===== src/rtl/mem_access_unit_pkg.sv =====
// Shared encodings for the memory-access stage: bus op codes, RISC-V
// load/store size codes, FSM state encoding and the alignment rule.
package mem_access_unit_pkg;

    localparam logic [1:0] MEMOP_NONE  = 2'b00;
    localparam logic [1:0] MEMOP_LOAD  = 2'b01;
    localparam logic [1:0] MEMOP_STORE = 2'b10;

    localparam logic [2:0] F3_LB  = 3'b000;
    localparam logic [2:0] F3_LH  = 3'b001;
    localparam logic [2:0] F3_LW  = 3'b010;
    localparam logic [2:0] F3_LBU = 3'b100;
    localparam logic [2:0] F3_LHU = 3'b101;
    localparam logic [2:0] F3_SB  = 3'b000;
    localparam logic [2:0] F3_SH  = 3'b001;
    localparam logic [2:0] F3_SW  = 3'b010;

    typedef enum logic [1:0] {
        ST_IDLE = 2'b00,
        ST_BUS  = 2'b01,
        ST_WB   = 2'b10
    } state_e;

    // Legal when the size code exists for this direction and the address
    // is naturally aligned for that size. Unsigned variants exist only for loads.
    function automatic logic access_ok(input logic is_store, input logic [2:0] f3,
                                       input logic [1:0] a);
        logic ok;
        ok = 1'b0;
        case (f3)
            F3_LB:   ok = 1'b1;
            F3_LH:   ok = ~a[0];
            F3_LW:   ok = (a == 2'b00);
            F3_LBU:  ok = ~is_store;
            F3_LHU:  ok = ~is_store & ~a[0];
            default: ok = 1'b0;
        endcase
        return ok;
    endfunction

endpackage


===== src/rtl/mem_access_unit_load_align.sv =====
// Combinational load lane extraction with sign/zero extension.
module load_align
    import mem_access_unit_pkg::*;
#(
    parameter int XLEN = 32
) (
    input  logic [31:0]     rdata,
    input  logic [1:0]      addr,
    input  logic [2:0]      funct3,
    output logic [XLEN-1:0] load_val
);

    logic [31:0]       lane;
    logic signed [7:0]  lane_b;
    logic signed [15:0] lane_h;

    // Shift the addressed byte lane down to bit 0, then extend by size code.
    always_comb begin
        lane   = rdata >> {addr, 3'b000};
        lane_b = lane[7:0];
        lane_h = lane[15:0];
        case (funct3)
            F3_LB:   load_val = XLEN'(lane_b);
            F3_LH:   load_val = XLEN'(lane_h);
            F3_LBU:  load_val = XLEN'(lane[7:0]);
            F3_LHU:  load_val = XLEN'(lane[15:0]);
            default: load_val = XLEN'(lane);
        endcase
    end

endmodule


===== src/rtl/mem_access_unit.sv =====
// Memory-access stage: accepts one op at a time from execute, runs a single
// outstanding bus transaction for loads/stores and emits a registered
// writeback record. All outputs come straight from flops.
module mem_access_unit
    import mem_access_unit_pkg::*;
#(
    parameter int XLEN = 32
) (
    input  logic            clk,
    input  logic            rst,
    input  logic            exec_valid,
    output logic            exec_ready,
    input  logic [XLEN-1:0] aluout,
    input  logic [XLEN-1:0] rs2data,
    input  logic [1:0]      mem_op,
    input  logic [2:0]      funct3,
    input  logic [4:0]      rd_addr,
    output logic            dbus_req,
    output logic            dbus_we,
    output logic [XLEN-1:0] dbus_addr,
    output logic [31:0]     dbus_wdata,
    output logic [3:0]      dbus_be,
    input  logic            dbus_ack,
    input  logic [31:0]     dbus_rdata,
    output logic            wb_valid,
    output logic            wb_we,
    output logic [4:0]      wb_rd,
    output logic [XLEN-1:0] wb_data,
    output logic            mem_exc
);

    state_e          state_q, state_d;
    logic            exec_ready_q, exec_ready_d;
    logic            dbus_req_q, dbus_req_d;
    logic            dbus_we_q, dbus_we_d;
    logic [XLEN-1:0] dbus_addr_q, dbus_addr_d;
    logic [31:0]     dbus_wdata_q, dbus_wdata_d;
    logic [3:0]      dbus_be_q, dbus_be_d;
    logic            wb_valid_q, wb_valid_d;
    logic            wb_we_q, wb_we_d;
    logic [4:0]      wb_rd_q, wb_rd_d;
    logic [XLEN-1:0] wb_data_q, wb_data_d;
    logic            mem_exc_q, mem_exc_d;
    logic [2:0]      funct3_q, funct3_d;
    logic [1:0]      addr_lo_q, addr_lo_d;
    logic [4:0]      rd_q, rd_d;
    logic [XLEN-1:0] load_val;
    logic            is_load, is_store;

    function automatic logic [3:0] lane_be(input logic [2:0] f3, input logic [1:0] a);
        case (f3[1:0])
            2'b00:   return 4'b0001 << a;
            2'b01:   return a[1] ? 4'b1100 : 4'b0011;
            default: return 4'b1111;
        endcase
    endfunction

    function automatic logic [31:0] lane_wdata(input logic [2:0] f3, input logic [31:0] d);
        case (f3[1:0])
            2'b00:   return {4{d[7:0]}};
            2'b01:   return {2{d[15:0]}};
            default: return d;
        endcase
    endfunction

    load_align #(.XLEN(XLEN)) u_load_align (
        .rdata    (dbus_rdata),
        .addr     (addr_lo_q),
        .funct3   (funct3_q),
        .load_val (load_val)
    );

    // Next-state and next-output computation for the IDLE/BUS/WB sequence.
    always_comb begin
        state_d      = state_q;
        exec_ready_d = exec_ready_q;
        dbus_req_d   = dbus_req_q;
        dbus_we_d    = dbus_we_q;
        dbus_addr_d  = dbus_addr_q;
        dbus_wdata_d = dbus_wdata_q;
        dbus_be_d    = dbus_be_q;
        wb_valid_d   = 1'b0;
        wb_we_d      = wb_we_q;
        wb_rd_d      = wb_rd_q;
        wb_data_d    = wb_data_q;
        mem_exc_d    = 1'b0;
        funct3_d     = funct3_q;
        addr_lo_d    = addr_lo_q;
        rd_d         = rd_q;
        is_load      = (mem_op == MEMOP_LOAD);
        is_store     = (mem_op == MEMOP_STORE);

        case (state_q)
            ST_IDLE: begin
                if (exec_valid && exec_ready_q) begin
                    funct3_d     = funct3;
                    addr_lo_d    = aluout[1:0];
                    rd_d         = rd_addr;
                    wb_rd_d      = rd_addr;
                    exec_ready_d = 1'b0;
                    if (!is_load && !is_store) begin
                        state_d    = ST_WB;
                        wb_valid_d = 1'b1;
                        wb_we_d    = (rd_addr != 5'd0);
                        wb_data_d  = aluout;
                    end else if (!access_ok(is_store, funct3, aluout[1:0])) begin
                        // Faults retire without touching the bus or the register file.
                        state_d    = ST_WB;
                        wb_valid_d = 1'b1;
                        wb_we_d    = 1'b0;
                        mem_exc_d  = 1'b1;
                    end else begin
                        state_d      = ST_BUS;
                        dbus_req_d   = 1'b1;
                        dbus_we_d    = is_store;
                        dbus_addr_d  = {aluout[XLEN-1:2], 2'b00};
                        dbus_be_d    = lane_be(funct3, aluout[1:0]);
                        dbus_wdata_d = is_store ? lane_wdata(funct3, rs2data[31:0]) : 32'd0;
                    end
                end
            end
            ST_BUS: begin
                // Request fields stay frozen until the ack cycle.
                if (dbus_ack) begin
                    state_d    = ST_WB;
                    dbus_req_d = 1'b0;
                    wb_valid_d = 1'b1;
                    if (dbus_we_q) begin
                        wb_we_d = 1'b0;
                    end else begin
                        wb_we_d   = (rd_q != 5'd0);
                        wb_data_d = load_val;
                    end
                end
            end
            ST_WB: begin
                state_d      = ST_IDLE;
                exec_ready_d = 1'b1;
                wb_we_d      = 1'b0;
            end
            default: begin
                state_d      = ST_IDLE;
                exec_ready_d = 1'b1;
                dbus_req_d   = 1'b0;
            end
        endcase
    end

    // State and registered outputs; reset abandons any outstanding request.
    always_ff @(posedge clk) begin
        if (rst) begin
            state_q      <= ST_IDLE;
            exec_ready_q <= 1'b1;
            dbus_req_q   <= 1'b0;
            dbus_we_q    <= 1'b0;
            dbus_addr_q  <= '0;
            dbus_wdata_q <= '0;
            dbus_be_q    <= '0;
            wb_valid_q   <= 1'b0;
            wb_we_q      <= 1'b0;
            wb_rd_q      <= '0;
            wb_data_q    <= '0;
            mem_exc_q    <= 1'b0;
            funct3_q     <= '0;
            addr_lo_q    <= '0;
            rd_q         <= '0;
        end else begin
            state_q      <= state_d;
            exec_ready_q <= exec_ready_d;
            dbus_req_q   <= dbus_req_d;
            dbus_we_q    <= dbus_we_d;
            dbus_addr_q  <= dbus_addr_d;
            dbus_wdata_q <= dbus_wdata_d;
            dbus_be_q    <= dbus_be_d;
            wb_valid_q   <= wb_valid_d;
            wb_we_q      <= wb_we_d;
            wb_rd_q      <= wb_rd_d;
            wb_data_q    <= wb_data_d;
            mem_exc_q    <= mem_exc_d;
            funct3_q     <= funct3_d;
            addr_lo_q    <= addr_lo_d;
            rd_q         <= rd_d;
        end
    end

    assign exec_ready = exec_ready_q;
    assign dbus_req   = dbus_req_q;
    assign dbus_we    = dbus_we_q;
    assign dbus_addr  = dbus_addr_q;
    assign dbus_wdata = dbus_wdata_q;
    assign dbus_be    = dbus_be_q;
    assign wb_valid   = wb_valid_q;
    assign wb_we      = wb_we_q;
    assign wb_rd      = wb_rd_q;
    assign wb_data    = wb_data_q;
    assign mem_exc    = mem_exc_q;

endmodule


===== config.mk =====
export PLATFORM = asap7
export DESIGN_NAME = mem_access_unit
export DESIGN_NICKNAME = d
export VERILOG_FILES = /design/src/rtl/mem_access_unit_pkg.sv /design/src/rtl/mem_access_unit_load_align.sv /design/src/rtl/mem_access_unit.sv
export SDC_FILE = /design/constraint.sdc
export NUM_CORES = 1
export LEC_CHECK = 0
export CELL_PAD_IN_SITES_DETAIL_PLACEMENT = 1
export CELL_PAD_IN_SITES_GLOBAL_PLACEMENT = 2
export CORE_AREA = 2 2 17.3 17.5
export CORNER = TC
export CTS_CLUSTER_DIAMETER = 30
export DETAILED_ROUTE_END_ITERATION = 12
export DIE_AREA = 0 0 19.3 19.5
export DONT_BUFFER_PORTS = 1
export PLACE_DENSITY = 0.95
export SLEW_MARGIN = 20
export SYNTH_ARGS = -nofsm -noshare
export SYNTH_HDL_FRONTEND = slang
export SYNTH_SLANG_ARGS = --single-unit

===== constraint.sdc =====
# times in ps, capacitances in fF
create_clock -name clk -period 636 [get_ports clk]
set_input_delay 31.8 -clock clk [delete_from_list [all_inputs] [get_ports clk]]
set_output_delay 31.8 -clock clk [all_outputs]
set_load 1 [all_outputs]

==> summary.txt, run 1 <==
Floorplanning
  • Core Rows: 56
  • Die H: 19.5 µm
  • Full die area: 376 µm²
  • Starting Density: 0.420
  • Ports: 221
  • Placeable Area: 230 µm²
  • Die X: 19.3 µm

Clock tree
  • Num CTS Buffers: 17
  • Htree depth: 4
  • Post-CTS Setup Bufs: 0
  • Worst-path clk slew: 15 ps
  • Clock Latency Late Sink: 83 ps
  • Maximum buffer depth of the clock tree: 2
  • CTS tree: built
  • CTS sink cnt: 116
  • Clk root buf: BUFx4

Finish
  • Nets: 1,093
  • Number of diodes: 0
  • Layout Cells excl Fill: 1,108
  • P&R area growth vs syn: 23.0%
  • Post-route cell area: 119 µm²
  • Fillers: 1,645
  • Commonest cells after routing, fill and taps aside: 233 x BUFx2, 147 x INVx1, 116 x DFFHQNx1, 78 x OA211x2, 72 x NAND2x1
  • Share of post-route cells with drive strength above 1: 0.432
  • Commonest non-fill, non-tap cell in the layout: BUFx2

Placement
  • Area of placed instances: 94.8 µm²
  • DP HPWL: 2.09 mm
  • Number of cells after detailed placement: 843
  • IO buf count: 0
  • Placer Congestion: 0.564

Synth
  • Top_reg_cell synth: DFFHQNx1
  • Post-Synthesis Cells: 789
  • #FFs+latches synth: 116
  • Asr flop ratio synth: 0
  • Sequential share of the synthesized area: 0.350
  • Yosys warns: 1
  • Synthesized area: 96.7 µm²
  • Avg Cell Area, Syn: 0.122 µm²
  • Post-synth cell types: 36

Worst setup path
  • Worst reg2reg setup slack: 189 ps
  • Crit path arrival time: 517 ps
  • Worst setup path end: wb_data[29]$_SDFFE_PP0P_
  • CP startpoint: addr_lo_q[0]$_SDFFE_PP0P_
  • WP data required: 705 ps
  • CP max FO: 25
  • Crit Path Category: reg -> reg
  • CP Launch Type: flop
  • Worst R2R Start: addr_lo_q[0]$_SDFFE_PP0P_
  • Critical R2R Capture: wb_data[29]$_SDFFE_PP0P_
  • CP Capture Type: flop
  • Worst R2R Path Depth: 8

Timing
  • Clock skew: 5.06 ps
  • Slew Viols, Final: 0
  • Fmax: 2.24 GHz
  • Final Hold Vio Count: 0
  • Unrepaired setup endpoints after global routing: no
  • Worst hold slack: 4.22 ps
  • Setup TNS: 0 ps
  • Slew headroom: 0.390
  • Final setup vio count: 0
  • Fin crit share: 0.703
  • Slew @ Worst Pin: 195 ps
  • Min cycle time layout: 447 ps

Drt
  • Via count: 8,285
  • Post-DR wirelength/cell: 2.83 µm
  • Vias per cell: 7.48
  • Post-DRT Antenna Nets: 0
  • DR iter-0 viols: 201
  • Residual DRC count: 0
  • Detailed Route WL: 3.14 mm
  • First-pass iteration count of the detailed router: 4

Power and ir drop
  • Tot Pwr: 691 µW
  • VDD IR max: 2.49 mV
  • Leakage: 0.112 µW
  • Pwr Density: 5820 nW/µm²

Status
  • Status: finished clean

Global route
  • Largest net degree at the start of global routing: 72
  • Total grt overflow: 0
  • First-pass GRT wire length: 4.37 mm
  • All-Layer GR Usage: 0.0932
  • Vias in the first global route: 7,456

Min path
  • HP Class: in -> reg

Run
  • Max cap viols: 0
worst max-delay path: stages (launching register included):
cell and delay [ps]:
DFFHQNx1 102, BUFx3 58, INVx2 58, AO211x2 88
AOI22x1 21, BUFx2 30, NAND2x1 11, AO32x1 30
BUFx2 19
stage by stage:
stage / util / setup WS (ps)
after floorplan: - / 361
after global placement: 0.412 / 240
after detailed placement: 0.412 / 236
after CTS: 0.496 / 203
after global routing: 0.516 / 180
final: 0.516 / 189
how the worst min path moves through the flow:
| stage | cells past startpoint | start | slack [ps] | end |
|---|---|---|---|---|
| finish | 3 | aluout[15] | 4 | dbus_addr[15]$_SDFFE_PP0P_ |
| global route | 3 | aluout[10] | 0.4 | dbus_addr[10]$_SDFFE_PP0P_ |
| CTS | 4 | rs2data[25] | -18 | dbus_wdata[25]$_SDFFE_PP0P_ |
| detailed placement | 1 | rst | 32 | wb_data[15]$_SDFFE_PP0P_ |
| global placement | 1 | rst | 32 | wb_data[15]$_SDFFE_PP0P_ |
| floorplan | 1 | rst | 38 | exec_ready$_SDFFE_PP1P_ |
where the power goes:
group	leakage [µW]	internal (µW)	switching (µW)
clock network	0.0100	211	99.8
logic	0.0759	63.9	74.3
registers	0.0257	236	7.10
flip-flops by register name, summed over array words and instances, names as in the netlist:
name        count
wb_valid        1
dbus_addr      30
dbus_we         1
rd_q            5
state_q         2
dbus_wdata     32
dbus_req        1
wb_data        32
addr_lo_q       2
dbus_be         4
mem_exc         1
wb_we           1
exec_ready      1
funct3_q        3
cells in the mapped netlist, types with 7 or more instances:
cell type	instances	area share
INVx1	148	0.067
DFFHQNx1	116	0.35
OA211x2	78	0.094
NAND2x1	72	0.065
AO21x1	48	0.043
BUFx2	47	0.035
OR3x1	43	0.039
OAI22x1	32	0.048
AND2x4	30	0.045
AO32x1	25	0.030
OA21x2	18	0.019
AOI21x1	17	0.021
AND2x2	16	0.014
AOI22x1	16	0.024
BUFx3	14	0.013
OAI21x1	11	0.013
NOR2x1	8	0.0072
AND3x1	7	0.0063
area by class of cell:
class                   count  area [µm²]  share of cell area
repair buffers            243        18.3               0.154
clock inverters             5       0.437             0.00368
clock buffers              27        6.23              0.0524
multi-input cells         453        50.1               0.422
flip-flops and latches    116        33.8               0.285
tie cells                   2      0.0875            0.000736
well taps                 112        3.27              0.0275
inverters                 150        6.60              0.0556
timing repair:
item,4_1_cts,5_1_grt
resized for setup,0,0
hold buffers,176,55
hold endpoints to repair,114,45
kinds of logic after synthesis:
kind of cell              count (synthesis)  share of synthesized area
xor gates and xnor gates                  1                    0.00166
buffers and inverters                   219                      0.131
and+or+nand+nor                         191                      0.193
AOI/OAI and AO/OA                       261                      0.323
other                                     1                   0.000453
DFF                                     116                      0.350
routing by layer:
metal	share of wire	vias to the layer above	track usage	routed length [µm]
M1	-	3074	-	-
M3	0.46	602	0.175	1430
M5	0.071	0	0.0421	222
M7	0	-	0	0
M4	0.13	162	0.0516	417
M6	0	0	0	0
M2	0.34	4447	0.191	1070
Note: power is estimated with default switching activity, not from simulation.
==> run 2: changes to the inputs <==
ABC_AREA = 1   (was default)
CORE_AREA = 2 2 20 20.2   (was 2 2 17.3 17.5)
DIE_AREA = 0 0 22 22.2   (was 0 0 19.3 19.5)
PLACE_DENSITY = 0.89   (was 0.95)
clock period = 380 ps   (was 636 ps; I/O delays follow)
==> run 2 against run 1 <==
The flow now finishes with violations (setup timing). Final cell count rose by 30%. Die area increased by 30%. Clock skew up 3.9 ps. Sequential power is 69% higher. Critical path depth is the same. Sequential share of layout area is 5.6 points lower. Setup slack got worse by 210 ps. Final area up 25%. Count of clock-buffer cells in the layout up 1. Total power is 73% higher.
==> summary.txt, run 2 <==
Finish
  • P&R area growth vs syn: 29.1% (was 23.0%)
  • Commonest cells after routing, fill and taps aside: 409 x BUFx2, 151 x OAI21x1, 136 x AOI21x1, 129 x INVx1, 116 x DFFHQNx1 (was 233 x BUFx2, 147 x INVx1, 116 x DFFHQNx1, 78 x OA211x2, 72 x NAND2x1)
  • Share of post-route cells with drive strength above 1: 0.411 (was 0.432)
  • Nets: 1,408 (was 1,093)
  • Fillers: 2,198 (was 1,645)
  • Number of diodes: 0 (unchanged)
  • Post-route cell area: 148 µm² (was 119 µm²)
  • Commonest non-fill, non-tap cell in the layout: BUFx2 (unchanged)
  • Final Util: 0.464 (was 0.516)

Synth
  • Synthesized area: 115 µm² (was 96.7 µm²)
  • #FFs+latches synth: 116 (unchanged)
  • Sequential share of the synthesized area: 0.295 (was 0.350)
  • Largest area contributor in the synthesized netlist: DFFHQNx1 (unchanged)
  • Asr flop ratio synth: 0 (unchanged)
  • Count leader, synth: OAI21x1 (was INVx1)
  • Top_reg_cell synth: DFFHQNx1 (unchanged)
  • Post-Synthesis Cells: 938 (was 789)
  • Synth top area cells: DFFHQNx1 29%, OAI21x1 15%, AOI21x1 14%, NAND3x1 9.4%, INVx1 5.0% (was DFFHQNx1 35%, OA211x2 9.4%, INVx1 6.7%, NAND2x1 6.5%, OAI22x1 4.8%)
  • Top post-synthesis cells by count: 151 x OAI21x1, 136 x AOI21x1, 130 x INVx1 (was 148 x INVx1, 116 x DFFHQNx1, 78 x OA211x2)
  • Yosys warns: 1 (unchanged)
  • Synth top area share: 0.295 (was 0.350)
  • Avg Cell Area, Syn: 0.122 µm² (about the same)
  • Post-synth cell types: 27 (was 36)

Power and ir drop
  • Pwr Density: 8070 nW/µm² (was 5820 nW/µm²)
  • Leakage: 0.133 µW (was 0.112 µW)
  • VDD IR max: 3.83 mV (was 2.49 mV)

Worst setup path
  • WP data required: 459 ps (was 705 ps)
  • Crit path arrival time: 482 ps (was 517 ps)
  • CP Capture Type: flop (unchanged)
  • CP max FO: 78 (was 25)
  • Crit Path Category: reg -> reg (unchanged)
  • CP Launch Type: flop (unchanged)

Timing
  • Slew Viols, Final: 0 (unchanged)
  • Final setup vio count: 14 (was 0)
  • Slew headroom: 0.169 (was 0.390)
  • Slew @ Worst Pin: 266 ps (was 195 ps)
  • Setup TNS: -116 ps (was 0 ps)
  • Clock skew: 8.95 ps (was 5.06 ps)
  • Final Hold Vio Count: 0 (unchanged)
  • Worst hold slack: 0.706 ps (was 4.22 ps)
  • Fmax: 2.48 GHz (was 2.24 GHz)
  • Min cycle time layout: 402 ps (was 447 ps)
  • Fin crit share: 1.06 (was 0.703)
  • Final setup margin: -22.5 ps (was 189 ps)

Drt
  • Via count: 10.3k (was 8,285)
  • Post-DR wirelength/cell: 2.88 µm (was 2.83 µm)
  • Vias per cell: 7.13 (was 7.48)
  • First-pass iteration count of the detailed router: 4 (unchanged)
  • Residual DRC count: 0 (unchanged)
  • DR iter-0 viols: 94 (was 201)
  • Post-DRT Antenna Nets: 0 (unchanged)
  • Detailed Route WL: 4.14 mm (was 3.14 mm)

Floorplanning
  • Die H: 22.2 µm (was 19.5 µm)
  • Starting Density: 0.359 (was 0.420)
  • Full die area: 488 µm² (was 376 µm²)
  • Die X: 22 µm (was 19.3 µm)
  • Ports: 221 (unchanged)
  • Core Rows: 66 (was 56)
  • Placeable Area: 319 µm² (was 230 µm²)

Global route
  • First-pass GRT wire length: 5.30 mm (was 4.37 mm)
  • Largest net degree at the start of global routing: 80 (was 72)
  • Total grt overflow: 0 (unchanged)
  • All-Layer GR Usage: 0.0891 (was 0.0932)
  • Vias in the first global route: 8,729 (was 7,456)

Placement
  • Pre-CTS setup slack: 58.4 ps (was 236 ps)
  • DP HPWL: 2.48 mm (was 2.09 mm)
  • IO buf count: 0 (unchanged)
  • Area of placed instances: 113 µm² (was 94.8 µm²)
  • Placer Congestion: 0.565 (was 0.564)

Min path
  • HP Class: in -> reg (unchanged)

Clock tree
  • Num CTS Buffers: 17 (unchanged)
  • CTS sink cnt: 116 (unchanged)
  • Maximum buffer depth of the clock tree: 2 (unchanged)
  • CTS tree: built (unchanged)
  • Worst-path clk slew: 14 ps (was 15 ps)
  • Post-CTS Setup Bufs: 0 (unchanged)
  • Clock Latency Late Sink: 89 ps (was 83 ps)
  • Clk root buf: BUFx4 (unchanged)
  • Htree depth: 4 (unchanged)

Status
  • Failing checks: setup timing
  • Status: finished with violations (was finished clean)

Run
  • Max cap viols: 0 (unchanged)
run 2: cell types whose count changed after synthesis, moves of 32 or more:
| cell | previous run | this run |
|---|---|---|
| OAI21x1 | 11 | 151 |
| AOI21x1 | 17 | 136 |
| OA211x2 | 78 | 0 |
| NAND3x1 | 1 | 67 |
| OR3x1 | 43 | 1 |
| OAI22x1 | 32 | 0 |
run 2: report_power, final:
part | internal (µW) | switching (µW)
Clock | 265 | 155
Sequential | 400 | 10.8
Combinational | 136 | 228
run 2: logic make-up (layout without fill, tap and decap cells):
kind of cell,after synthesis,count (layout),share of synthesized area
AOI/OAI and AO/OA,397,397,0.385
buffers and inverters,216,585,0.115
DFF,116,116,0.295
other,1,2,0.000381
and+or+nand+nor,207,207,0.203
xor gates and xnor gates,1,1,0.00140
run 2: final timing paths:
kind	from	to	slack [ps]	depth (start not counted)
setup / recovery	state_q[1]$_SDFFE_PP0P_	dbus_addr[31]$_SDFFE_PP0P_	-22	8
hold / removal	dbus_rdata[7]	wb_data[7]$_SDFFE_PP0P_	0.7	6
setup reg to reg	state_q[1]$_SDFFE_PP0P_	dbus_addr[31]$_SDFFE_PP0P_	-22	8
hold reg to reg	funct3_q[2]$_SDFFE_PP0P_	funct3_q[2]$_SDFFE_PP0P_	59	1
run 2: critical path: stages, from the launching register on:
cell and delay [ps]:
DFFHQNx1 69, NAND2x1 35, INVx1 15, AND2x2 27
BUFx8 52, NAND3x2 59, BUFx2 30, AOI21x1 9
BUFx2 26
run 2: timing repair:
action / CTS / global route
endpoints found under the hold margin: 116 / 76
setup endpoints to repair: 0 / 2
hold buffers: 210 / 196
run 2: layer usage:
metal  wire [µm]  global-route usage
M2          1310               0.169
M3          2110               0.180
M4           502              0.0523
M5           228              0.0343
M6             0                   0
M7             0                   0
run 2: layout make-up:
| type | instances | area, µm² | share of cell area |
|---|---|---|---|
| timing repair buffer | 421 | 31.4 | 0.212 |
| clock buffer | 28 | 5.00 | 0.0337 |
| clock inverter | 1 | 0.0729 | 0.000492 |
| tie | 2 | 0.0875 | 0.000590 |
| multi-input combinational | 605 | 67.8 | 0.458 |
| inverter | 135 | 6.07 | 0.0409 |
| sequential | 116 | 33.8 | 0.228 |
| tap | 132 | 3.85 | 0.0260 |
run 2: metrics by stage:
step | std cells | power (µW)
after detailed placement | 1005 | 691
after floorplan | 939 | 686
after global routing | 1440 | 1230
final | 1440 | 1200
after CTS | 1244 | 1140
after global placement | 1005 | 688
==> run 3: changes to the inputs <==
ABC_CLOCK_PERIOD_IN_PS = 380   (was default)
CORE_AREA = 2 2 20.6 20.8   (was 2 2 20 20.2)
DIE_AREA = 0 0 22.6 22.8   (was 0 0 22 22.2)
SYNTH_HIERARCHICAL = 1   (was default)
SYNTH_MINIMUM_KEEP_SIZE = 0   (was default)
==> run 3 against run 2 <==
The flow now finishes without violations. Sequential cell count unchanged. Utilization decreased by 3.4 points. Critical path depth unchanged. Register-to-register slack improved by 33 ps. Final area stayed put. Wire length is 3.4% lower. Sequential share of layout area unchanged. Total power is 5.6% higher. Sequential power down 3%. Synthesized area up 6.7%. Final cell count fell by 2.2%. Global-route usage is 0.11 points lower. Critical path type unchanged. Largest power group unchanged.
==> summary.txt, run 3 <==
Worst setup path
  • Worst path depth: 8 (unchanged)
  • Crit path cell chain: NAND2x2 > INVx2 > AND2x2 > BUFx3 > NAND3x1 > BUFx2 > AOI21x1 > BUFx2 (was NAND2x1 > INVx1 > AND2x2 > BUFx8 > NAND3x2 > BUFx2 > AOI21x1 > BUFx2)
  • Worst reg2reg setup slack: 11 ps (was -22 ps)
  • Worst R2R Start: state_q[0]$_SDFFE_PP0P_ (was state_q[1]$_SDFFE_PP0P_)
  • Critical Path Max Stage Delay: 75 ps (was 69 ps)
  • CP delay by family, top: buffers and inverters (unchanged)
  • Slowest CP cell: DFFHQNx1 (unchanged)
  • Worst setup path end: dbus_wdata[25]$_SDFFE_PP0P_ (was dbus_addr[31]$_SDFFE_PP0P_)
  • CP max FO: 38 (was 78)
  • CP Launch Type: flop (unchanged)
  • WP buf/inv: 4 (unchanged)
  • Crit Path Category: reg -> reg (unchanged)
  • Worst R2R Path Depth: 8 (unchanged)
  • WP data required: 458 ps (was 459 ps)
  • CP startpoint: state_q[0]$_SDFFE_PP0P_ (was state_q[1]$_SDFFE_PP0P_)
  • Most frequent CP cell: BUFx2 (unchanged)
  • CP Capture Type: flop (unchanged)
  • Critical R2R Capture: dbus_wdata[25]$_SDFFE_PP0P_ (was dbus_addr[31]$_SDFFE_PP0P_)
  • Crit path arrival time: 447 ps (was 482 ps)

Timing
  • Final setup vio count: 0 (was 14)
  • Setup TNS: 0 ps (was -116 ps)
  • Slew headroom: 0.232 (was 0.169)
  • Clock skew: 4.85 ps (was 8.95 ps)
  • Slew @ Worst Pin: 246 ps (was 266 ps)
  • Slew Viols, Final: 0 (unchanged)
  • Final Hold Vio Count: 0 (unchanged)
  • Final setup margin: 10.7 ps (was -22.5 ps)
  • Unrepaired setup endpoints after global routing: no
  • Fmax: 2.71 GHz (was 2.48 GHz)
  • Min cycle time layout: 369 ps (was 402 ps)
  • Fin crit share: 0.972 (was 1.06)

Placement
  • IO buf count: 0 (unchanged)
  • Pre-CTS setup slack: 35.5 ps (was 58.4 ps)
  • Placer Congestion: 0.576 (was 0.565)
  • DP HPWL: 2.65 mm (was 2.48 mm)
  • Number of cells after detailed placement: 1,093 (was 1,005)
  • Area of placed instances: 121 µm² (was 113 µm²)

Finish
  • Share of post-route cells with drive strength above 1: 0.367 (was 0.411)
  • Post-route cell area: 148 µm² (unchanged)
  • Commonest cells after routing, fill and taps aside: 285 x BUFx2, 149 x INVx1, 149 x AOI21x1, 132 x OAI21x1, 116 x DFFHQNx1 (was 409 x BUFx2, 151 x OAI21x1, 136 x AOI21x1, 129 x INVx1, 116 x DFFHQNx1)
  • Number of diodes: 0 (unchanged)
  • Commonest non-fill, non-tap cell in the layout: BUFx2 (unchanged)
  • Layout Cells excl Fill: 1,409 (was 1,440)
  • P&R area growth vs syn: 21.0% (was 29.1%)
  • Nets: 1,368 (was 1,408)

Synth
  • Count leader, synth: INVx1 (was OAI21x1)
  • Post-Synthesis Cells: 1,015 (was 938)
  • Synth top area share: 0.276 (was 0.295)
  • Synthesized area: 122 µm² (was 115 µm²)
  • #FFs+latches synth: 116 (unchanged)
  • Top_reg_cell synth: DFFHQNx1 (unchanged)
  • Post-synth cell types: 27 (unchanged)
  • Top post-synthesis cells by count: 150 x INVx1, 149 x AOI21x1, 132 x OAI21x1 (was 151 x OAI21x1, 136 x AOI21x1, 130 x INVx1)
  • Largest area contributor in the synthesized netlist: DFFHQNx1 (unchanged)
  • Avg Cell Area, Syn: 0.121 µm² (was 0.122 µm²)
  • Sequential share of the synthesized area: 0.276 (was 0.295)
  • Yosys warns: 33 (was 1)
  • Asr flop ratio synth: 0 (unchanged)
  • Synth top area cells: DFFHQNx1 28%, AOI21x1 14%, OAI21x1 13%, NAND3x1 11%, INVx1 5.4% (was DFFHQNx1 29%, OAI21x1 15%, AOI21x1 14%, NAND3x1 9.4%, INVx1 5.0%)

Floorplanning
  • Starting Density: 0.355 (was 0.359)
  • Placeable Area: 345 µm² (was 319 µm²)
  • Full die area: 515 µm² (was 488 µm²)
  • Ports: 221 (unchanged)
  • Die H: 22.8 µm (was 22.2 µm)
  • Die X: 22.6 µm (was 22 µm)
  • Core Rows: 69 (was 66)

Clock tree
  • Htree depth: 4 (unchanged)
  • Num CTS Buffers: 17 (unchanged)
  • CTS sink cnt: 116 (unchanged)
  • Worst-path clk slew: 15 ps (was 14 ps)
  • Post-CTS Setup Bufs: 0 (unchanged)
  • Maximum buffer depth of the clock tree: 2 (unchanged)
  • Clock Latency Late Sink: 85 ps (was 89 ps)
  • Clk root buf: BUFx4 (unchanged)
  • Post-cts hold buffer count: 228 (was 210)
  • CTS tree: built (unchanged)

Power and ir drop
  • VDD IR max: 4.11 mV (was 3.83 mV)
  • Tot Pwr: 1260 µW (was 1200 µW)
  • Pwr Density: 8520 nW/µm² (was 8070 nW/µm²)
  • Leakage: 0.131 µW (was 0.133 µW)

Global route
  • Vias in the first global route: 9,409 (was 8,729)
  • Total grt overflow: 0 (unchanged)
  • All-Layer GR Usage: 0.0880 (was 0.0891)
  • Largest net degree at the start of global routing: 103 (was 80)
  • First-pass GRT wire length: 5.60 mm (was 5.30 mm)

Drt
  • Via count: 10.1k (was 10.3k)
  • Post-DR wirelength/cell: 2.84 µm (was 2.88 µm)
  • Detailed Route WL: 4.00 mm (was 4.14 mm)
  • Post-DRT Antenna Nets: 0 (unchanged)
  • DR iter-0 viols: 182 (was 94)
  • Residual DRC count: 0 (unchanged)
  • Vias per cell: 7.19 (was 7.13)
  • First-pass iteration count of the detailed router: 6 (was 4)

Run
  • Max cap viols: 0 (unchanged)

Min path
  • Hold path cells: 2 (was 6)
  • HP Class: in -> reg (unchanged)

Status
  • Status: finished clean (was finished with violations)
-- run 3: changes by cell type in the layout (fill, tap and decap cells not counted), moves of 13 or more --
cell	previous run	this run
INVx1	129	149
AOI21x1	136	149
OA21x2	49	64
BUFx3	10	23
OR3x1	1	34
OAI21x1	151	132
AND3x1	12	36
NAND3x1	66	81
AO21x1	54	20
BUFx2	409	285
NAND2x1	57	37
-- run 3: logic make-up (layout without fill, tap and decap cells) --
| group | count (synthesis) | in the layout | share of synthesized area |
|---|---|---|---|
| other cells | 1 | 2 | 0.000357 |
| xor+xnor | 1 | 1 | 0.00131 |
| compound gates | 372 | 372 | 0.344 |
| buf+inv | 249 | 504 | 0.127 |
| simple gates | 276 | 276 | 0.252 |
| flops | 116 | 116 | 0.276 |
-- run 3: report_power, final --
group | total (µW) | leakage (µW) | internal [µW] | switching (µW)
Sequential | 399 | 0.0256 | 392 | 6.41
Combinational | 378 | 0.0966 | 139 | 239
Clock | 486 | 0.00900 | 323 | 162
-- run 3: metal layers --
layer,global-route usage,routed length (µm),vias up
M7,0,0,-
M6,0,0,0
M5,0.0510,333,2
M4,0.0463,449,211
M3,0.165,1880,599
M2,0.171,1340,5501
M1,-,-,3824
-- run 3: final cells by class --
class                   count  area, µm²
fillers                  2221        197
multi-input cells         649       73.0
flip-flops and latches    116       33.8
repair buffers            316       24.1
inverters                 156       6.98
clock buffers              30       5.96
well taps                 138       4.02
clock inverters             2      0.146
tie cells                   2     0.0875
-- run 3: per-stage QoR --
stage / util / hold slack [ps]
finish: 0.429 / 1.47
global route: 0.429 / 0.144
CTS: 0.418 / -35.5
detailed placement: 0.351 / 30.2
global placement: 0.351 / 30.1
floorplan: - / 29.8
-- run 3: worst min-delay path by stage --
| stage | from | slack [ps] | endpoint |
|---|---|---|---|
| final | rst | 1 | dbus_req$_SDFFE_PP0P_ |
| after floorplan | aluout[0] | 30 | addr_lo_q[0]$_SDFFE_PP0P_ |
| after CTS | rs2data[24] | -36 | dbus_wdata[24]$_SDFFE_PP0P_ |
| after detailed placement | rd_addr[1] | 30 | rd_q[1]$_SDFFE_PP0P_ |
| after global routing | rs2data[16] | 0.1 | dbus_wdata[16]$_SDFFE_PP0P_ |
| after global placement | rd_addr[0] | 30 | rd_q[0]$_SDFFE_PP0P_ |
-- run 3: worst reg2reg max path: cells and delay by family (launching register included) --
kind	cells	stage delay (ps)
AND/OR/NAND/NOR	3	137
flip-flops	1	75
buffers and inverters	4	143
AO/OA/AOI/OAI	1	9
